`src/rtl/mem_wb_pkg.sv`:
```
// rtl/mem_wb_pkg.sv - shared constants and beat layout for the MEM/WB segment
package mem_wb_pkg;

    // Bit positions inside the control bundle
    localparam int CTRL_MEMTOREG  = 0;
    localparam int CTRL_REGSWRITE = 1;
    localparam int CTRL_REGVWRITE = 2;

    localparam int CTRL_W_DEF = 3;
    localparam int LANES_DEF  = 12;
    localparam int LANE_W_DEF = 16;
    localparam int RR_W_DEF   = 4;

    // Field order matches the flat packing used by the segment top
    typedef struct packed {
        logic [CTRL_W_DEF-1:0]           ctrl;
        logic [LANES_DEF*LANE_W_DEF-1:0] mem;
        logic [LANES_DEF*LANE_W_DEF-1:0] alu;
        logic [LANES_DEF-1:0]            lane_en;
        logic [RR_W_DEF-1:0]             rr;
    } wb_beat_t;

endpackage

```
`src/rtl/pipe_skid_buf.sv`:
```
// rtl/pipe_skid_buf.sv - generic 2-entry skid buffer with flush and occupancy
module pipe_skid_buf #(
    parameter int DATA_W = 8
) (
    input  logic              clk,
    input  logic              rst,
    input  logic              flush,
    input  logic              in_valid,
    output logic              in_ready,
    input  logic [DATA_W-1:0] in_data,
    output logic              out_valid,
    input  logic              out_ready,
    output logic [DATA_W-1:0] out_data,
    output logic [1:0]        occupancy
);

    logic              m_valid_q, m_valid_d;
    logic              s_valid_q, s_valid_d;
    logic [DATA_W-1:0] m_data_q, m_data_d;
    logic [DATA_W-1:0] s_data_q, s_data_d;
    logic              acc, pop;

    // Ready depends only on registered skid state and reset, never on out_ready
    assign in_ready  = rst && !s_valid_q;
    assign acc       = in_valid && in_ready;
    assign pop       = m_valid_q && out_ready;
    assign out_valid = m_valid_q;
    assign out_data  = m_data_q;
    assign occupancy = {1'b0, m_valid_q} + {1'b0, s_valid_q};

    // Next-state: pop drains skid first so beats stay in arrival order
    always_comb begin
        m_valid_d = m_valid_q;
        s_valid_d = s_valid_q;
        m_data_d  = m_data_q;
        s_data_d  = s_data_q;
        if (flush) begin
            m_valid_d = 1'b0;
            s_valid_d = 1'b0;
        end else if (pop && s_valid_q) begin
            m_data_d  = s_data_q;
            s_valid_d = 1'b0;
        end else if (pop && acc) begin
            m_data_d  = in_data;
        end else if (pop) begin
            m_valid_d = 1'b0;
        end else if (acc && !m_valid_q) begin
            m_valid_d = 1'b1;
            m_data_d  = in_data;
        end else if (acc) begin
            s_valid_d = 1'b1;
            s_data_d  = in_data;
        end
    end

    // State register on the falling edge, shared with the other segments
    always_ff @(negedge clk) begin
        if (!rst) begin
            m_valid_q <= 1'b0;
            s_valid_q <= 1'b0;
            m_data_q  <= '0;
            s_data_q  <= '0;
        end else begin
            m_valid_q <= m_valid_d;
            s_valid_q <= s_valid_d;
            m_data_q  <= m_data_d;
            s_data_q  <= s_data_d;
        end
    end

endmodule

```
`src/rtl/segment_skid_mem_wb.sv`:
```
// rtl/segment_skid_mem_wb.sv - MEM/WB pipeline segment with skid buffer, gating and stall counter
module segment_skid_mem_wb
    import mem_wb_pkg::*;
#(
    parameter int CTRL_W      = CTRL_W_DEF,
    parameter int LANES       = LANES_DEF,
    parameter int LANE_W      = LANE_W_DEF,
    parameter int RR_W        = RR_W_DEF,
    parameter int STALL_CNT_W = 16
) (
    input  logic                    clk,
    input  logic                    rst,
    input  logic                    flush,
    input  logic                    in_valid,
    output logic                    in_ready,
    input  logic [CTRL_W-1:0]       in_ctrl,
    input  logic [LANES*LANE_W-1:0] in_mem,
    input  logic [LANES*LANE_W-1:0] in_alu,
    input  logic [LANES-1:0]        in_lane_en,
    input  logic [RR_W-1:0]         in_rr,
    output logic                    out_valid,
    input  logic                    out_ready,
    output logic [CTRL_W-1:0]       out_ctrl,
    output logic [LANES*LANE_W-1:0] out_mem,
    output logic [LANES*LANE_W-1:0] out_alu,
    output logic [LANES-1:0]        out_lane_en,
    output logic [RR_W-1:0]         out_rr,
    output logic [1:0]              occupancy,
    output logic [STALL_CNT_W-1:0]  stall_cnt
);

    localparam int PW     = LANES * LANE_W;
    localparam int DATA_W = CTRL_W + 2 * PW + LANES + RR_W;

    logic [DATA_W-1:0]      beat_in, beat_out;
    logic [CTRL_W-1:0]      m_ctrl;
    logic [LANES-1:0]       m_lane_en;
    logic [STALL_CNT_W-1:0] stall_cnt_q, stall_cnt_d;

    // Flat packing follows the wb_beat_t field order
    assign beat_in = {in_ctrl, in_mem, in_alu, in_lane_en, in_rr};
    assign {m_ctrl, out_mem, out_alu, m_lane_en, out_rr} = beat_out;

    pipe_skid_buf #(.DATA_W(DATA_W)) u_skid (
        .clk       (clk),
        .rst       (rst),
        .flush     (flush),
        .in_valid  (in_valid),
        .in_ready  (in_ready),
        .in_data   (beat_in),
        .out_valid (out_valid),
        .out_ready (out_ready),
        .out_data  (beat_out),
        .occupancy (occupancy)
    );

    // Bubbles must not write anything in WB
    assign out_ctrl    = m_ctrl & {CTRL_W{out_valid}};
    assign out_lane_en = m_lane_en & {LANES{out_valid}};
    assign stall_cnt   = stall_cnt_q;

    // Saturating count of cycles where WB refuses a valid beat
    always_comb begin
        stall_cnt_d = stall_cnt_q;
        if (out_valid && !out_ready && (stall_cnt_q != {STALL_CNT_W{1'b1}})) begin
            stall_cnt_d = stall_cnt_q + 1'b1;
        end
    end

    // Counter register; flush deliberately leaves it untouched
    always_ff @(negedge clk) begin
        if (!rst) begin
            stall_cnt_q <= '0;
        end else begin
            stall_cnt_q <= stall_cnt_d;
        end
    end

endmodule

```
`config.mk`:
```
export PLATFORM = asap7
export DESIGN_NAME = segment_skid_mem_wb
export DESIGN_NICKNAME = d
export VERILOG_FILES = /design/src/rtl/mem_wb_pkg.sv /design/src/rtl/pipe_skid_buf.sv /design/src/rtl/segment_skid_mem_wb.sv
export SDC_FILE = /design/constraint.sdc
export NUM_CORES = 2
export LEC_CHECK = 0
export BUFFER_PORTS_ARGS = -buffer_cell BUFx2_ASAP7_75t_R
export CORE_MARGIN = 1.5
export CORE_UTILIZATION = 45
export CORNER = BC
export CTS_CLUSTER_SIZE = 10
export DETAILED_ROUTE_END_ITERATION = 8
export HOLD_SLACK_MARGIN = 8.0
export PLACE_DENSITY = 0.71
export RECOVER_POWER = 50
export SLEW_MARGIN = 0
export SYNTH_ARGS = -nofsm -noshare
export SYNTH_HDL_FRONTEND = slang
export SYNTH_SLANG_ARGS = --single-unit
```
`constraint.sdc`:
```
# times in ps, capacitances in fF
create_clock -name clk -period 216 [get_ports clk]
set_input_delay 10.8 -clock clk [delete_from_list [all_inputs] [get_ports clk]]
set_output_delay 10.8 -clock clk [all_outputs]
set_load 0.5 [all_outputs]
```
==> flow_summary.toml <==
[synthesis]
synth-main-ff-cell = "DFFLQNx1"
yosysMostFrequentCell = "DFFLQNx1"
synthAdderAreaFrac_pct = 0
synth_comb_area_leader = "compound AO/OA/AOI/OAI gates"
synth_common_cells = "DFFLQNx1 (824), NAND2x1 (815), OA211x2 (808)"
async_flop_share_pct = 0
synth_seq_cells = 824
yosysTopAreaCellShare_pct = 43.0
synthTopCellsByArea = "DFFLQNx1 (43%), OA211x2 (17%), NAND2x1 (13%), BUFx2 (8.8%), NOR2x1 (6.6%)"
synth_compound_area_share_pct = 23.4
postSynthNetCount = 4896
synthSimpleGateAreaFrac_pct = 20.0
syn_avg_cell_area_sq_um = 0.124
yosysSeqAreaShare_pct = 43.0
synth_area_sq_um = 559
syn_inst = 4488
synth_cell_types = 25
synth_area_leader_cell = "DFFLQNx1"
synth-xor-area-share_pct = 0.115
yosys_warnings = 1

[placement]
hpwl_um = 10200
place_congestion = 0.602
dpl_worst_slack_ps = -89.7
postPlaceCellArea_sq_um = 602
io_buffer_count = 830

[worst_setup_path]
reg2reg_from = "u_skid.out_valid"
ff2ff_path_depth = 11
reg2reg_to = "u_skid.out_data[226]"
cp.required_ps = 205
crit_fanout = 7
criticalPathCategory = "reg -> out"
crit_arrival_ps = 303
reg2reg_setup_slack_ps = -46
critPathLaunchType = "flop"
end_kind = "primary output"

[final_layout]
num-nets-final = 5828
post-route-util_pct = 56.4
n_fill_cell = 5886
design_area_sq_um = 697
syn2layout_area_growth_pct = 24.8
diodes = 0
drive_above_1_share_pct = 47.8

[pwr]
seq_power_share_pct = 43.5
p_per_area_mw_per_mm2 = 20200
p_leak_nw = 516
p_switching_mw = 3.23
clkPwrFrac_pct = 44.6
peakVddDrop_mv = 11.0
p_comb_share_pct = 12.0
p_int_mw = 10.8
finalPower_mw = 14.0
switching_share_pct = 23.0

[timing]
fin_hold_ws_ps = 51.1
worst_pin_slew_ps = 196
timing.final.ws_setup_ps = -97.8
grt_setup_unrepaired = "true"
slew_viol_final = 0
max_slew_margin_pct = 38.7
fin_skew_ps = 9.44
hold_viol = 0
setup_viol = 1233

[job]
maxCapViolations = 0

[die]
fp.coreArea_sq_mm = 0.00124
rows = 130
die_y_um = 38.2
die_area_sq_mm = 0.00146
die_w_um = 38.2
io_pins = 831
start_util_pct = 45.2

[route]
drt_first_pass_iters = 4
vias_per_cell = 7.28
wirelength_um = 14400
first_iter_violations = 830
wl_per_cell_um = 2.50
drtAntennaViolNets = 0
vias = 41900
drc = 0

[worst_hold_path]
min-delay-start = "in_alu[165]"
whs_path_depth = 2
hold_path.class = "in -> reg"
worst_hold_path.endpoint = "u_skid.s_data_q[181]"

[clocking]
cts_buffer_depth = 3
cts_hold_buf = 0
cts-root-buf = "BUFx8"
clk_pin_slew_ps = 9
insertion_delay_ps = 88
htree_num_levels = 3
clock_sinks = 824
cts_tree = "done"
cts_buffers = 92

[global_routing]
grt_max_degree = 91
grt_pass1_wl_um = 20700
grt_use_total_pct = 11.0
grt_pass1_vias = 37000
grt_overflow_total = 0

[status]
failed_checks = "setup timing"
status = "finished with violations"
-- flip-flops by register name, indices dropped and copies added, names as in the netlist --
signal / cells
u_skid.out_data: 403
stall_cnt: 16
u_skid.out_valid: 1
u_skid.s_valid_q: 1
u_skid.s_data_q: 403
-- power groups by stage --
stage | Combinational, mW | Clock (mW) | Sequential (mW)
after floorplan | 0.898 | 0 | 6.23
after detailed placement | 1.24 | 0 | 6.25
final | 1.68 | 6.26 | 6.10
after global placement | 1.24 | 0 | 6.25
after global routing | 1.75 | 6.52 | 6.10
after CTS | 1.53 | 6.31 | 6.10
-- cell usage in the layout, fill, tap and decap left out, drive strengths merged, types with 5 or more instances in the layout --
cell type and instances:
BUF 1681, DFFLQN 824, NAND2 815, OA211 808, NOR2 420, INV 413, AO21 408, AND3 12
OR3 11, OAI21 6, OR4 6, AND2 5
-- critical path, cell delays in order, from the launching register on --
cell	delay, ps
DFFLQNx1	45
BUFx6f	21
BUFx12f	17
NOR2x2	8
BUFx3	14
-- per-stage QoR --
| step | instances | setup TNS (ps) |
|---|---|---|
| global route | 5752 | -56491 |
| finish | 5752 | -46491 |
| detailed placement | 5146 | -63559 |
| floorplan | 4488 | -34538 |
| CTS | 5601 | -49157 |
| global placement | 5146 | -63461 |
-- cells by family (layout without fill, tap and decap cells) --
kind of cell	Yosys count	count (layout)
AND/OR/NAND/NOR	1274	1275
AO/OA/AOI/OAI	1225	1225
buffers and inverters	1161	2098
flip-flops	824	824
XOR/XNOR	4	4
-- what timing repair did --
action                                  in CTS  in global routing
pin swaps                                    3                 24
gates cloned                                 4                 44
setup buffers                              351                110
endpoints found under the setup margin    1196               1235
resized for setup                          474                213
-- per-layer routing --
metal,vias to the layer above,wire length [um],GRT usage (%)
M1,16200,-,-
M2,22200,4940,23.3
M3,2740,6530,20.8
M4,677,1960,5.33
M5,8,973,4.90
M6,0,2,0.0210
M7,-,0,0
-- area by class of cell --
| class | count | area (sq um) | share of cell area, % |
|---|---|---|---|
| multi-input cells | 2504 | 246 | 35.4 |
| inverters | 410 | 18.4 | 2.64 |
| clock buffers | 93 | 28.5 | 4.09 |
| flip-flops and latches | 824 | 240 | 34.5 |
| clock inverters | 7 | 2.14 | 0.307 |
| well taps | 326 | 9.51 | 1.36 |
| repair buffers | 1588 | 152 | 21.8 |
-- worst max-delay path by stage --
| stage | startpoint | end | slack, ps | cells past startpoint |
|---|---|---|---|---|
| 2_1_floorplan | flush | u_skid.s_data_q[319] | -45 | 8 |
| 3_3_place_gp | out_ready | u_skid.out_data[185] | -90 | 7 |
| 3_5_place_dp | out_ready | u_skid.out_data[185] | -90 | 7 |
| 4_1_cts | u_skid.out_valid | out_ctrl[2] | -109 | 4 |
| 5_1_grt | u_skid.out_valid | out_lane_en[11] | -111 | 4 |
| 6_report | u_skid.out_valid | out_lane_en[1] | -98 | 4 |
No activity file was read; power rests on OpenSTA's default activity.
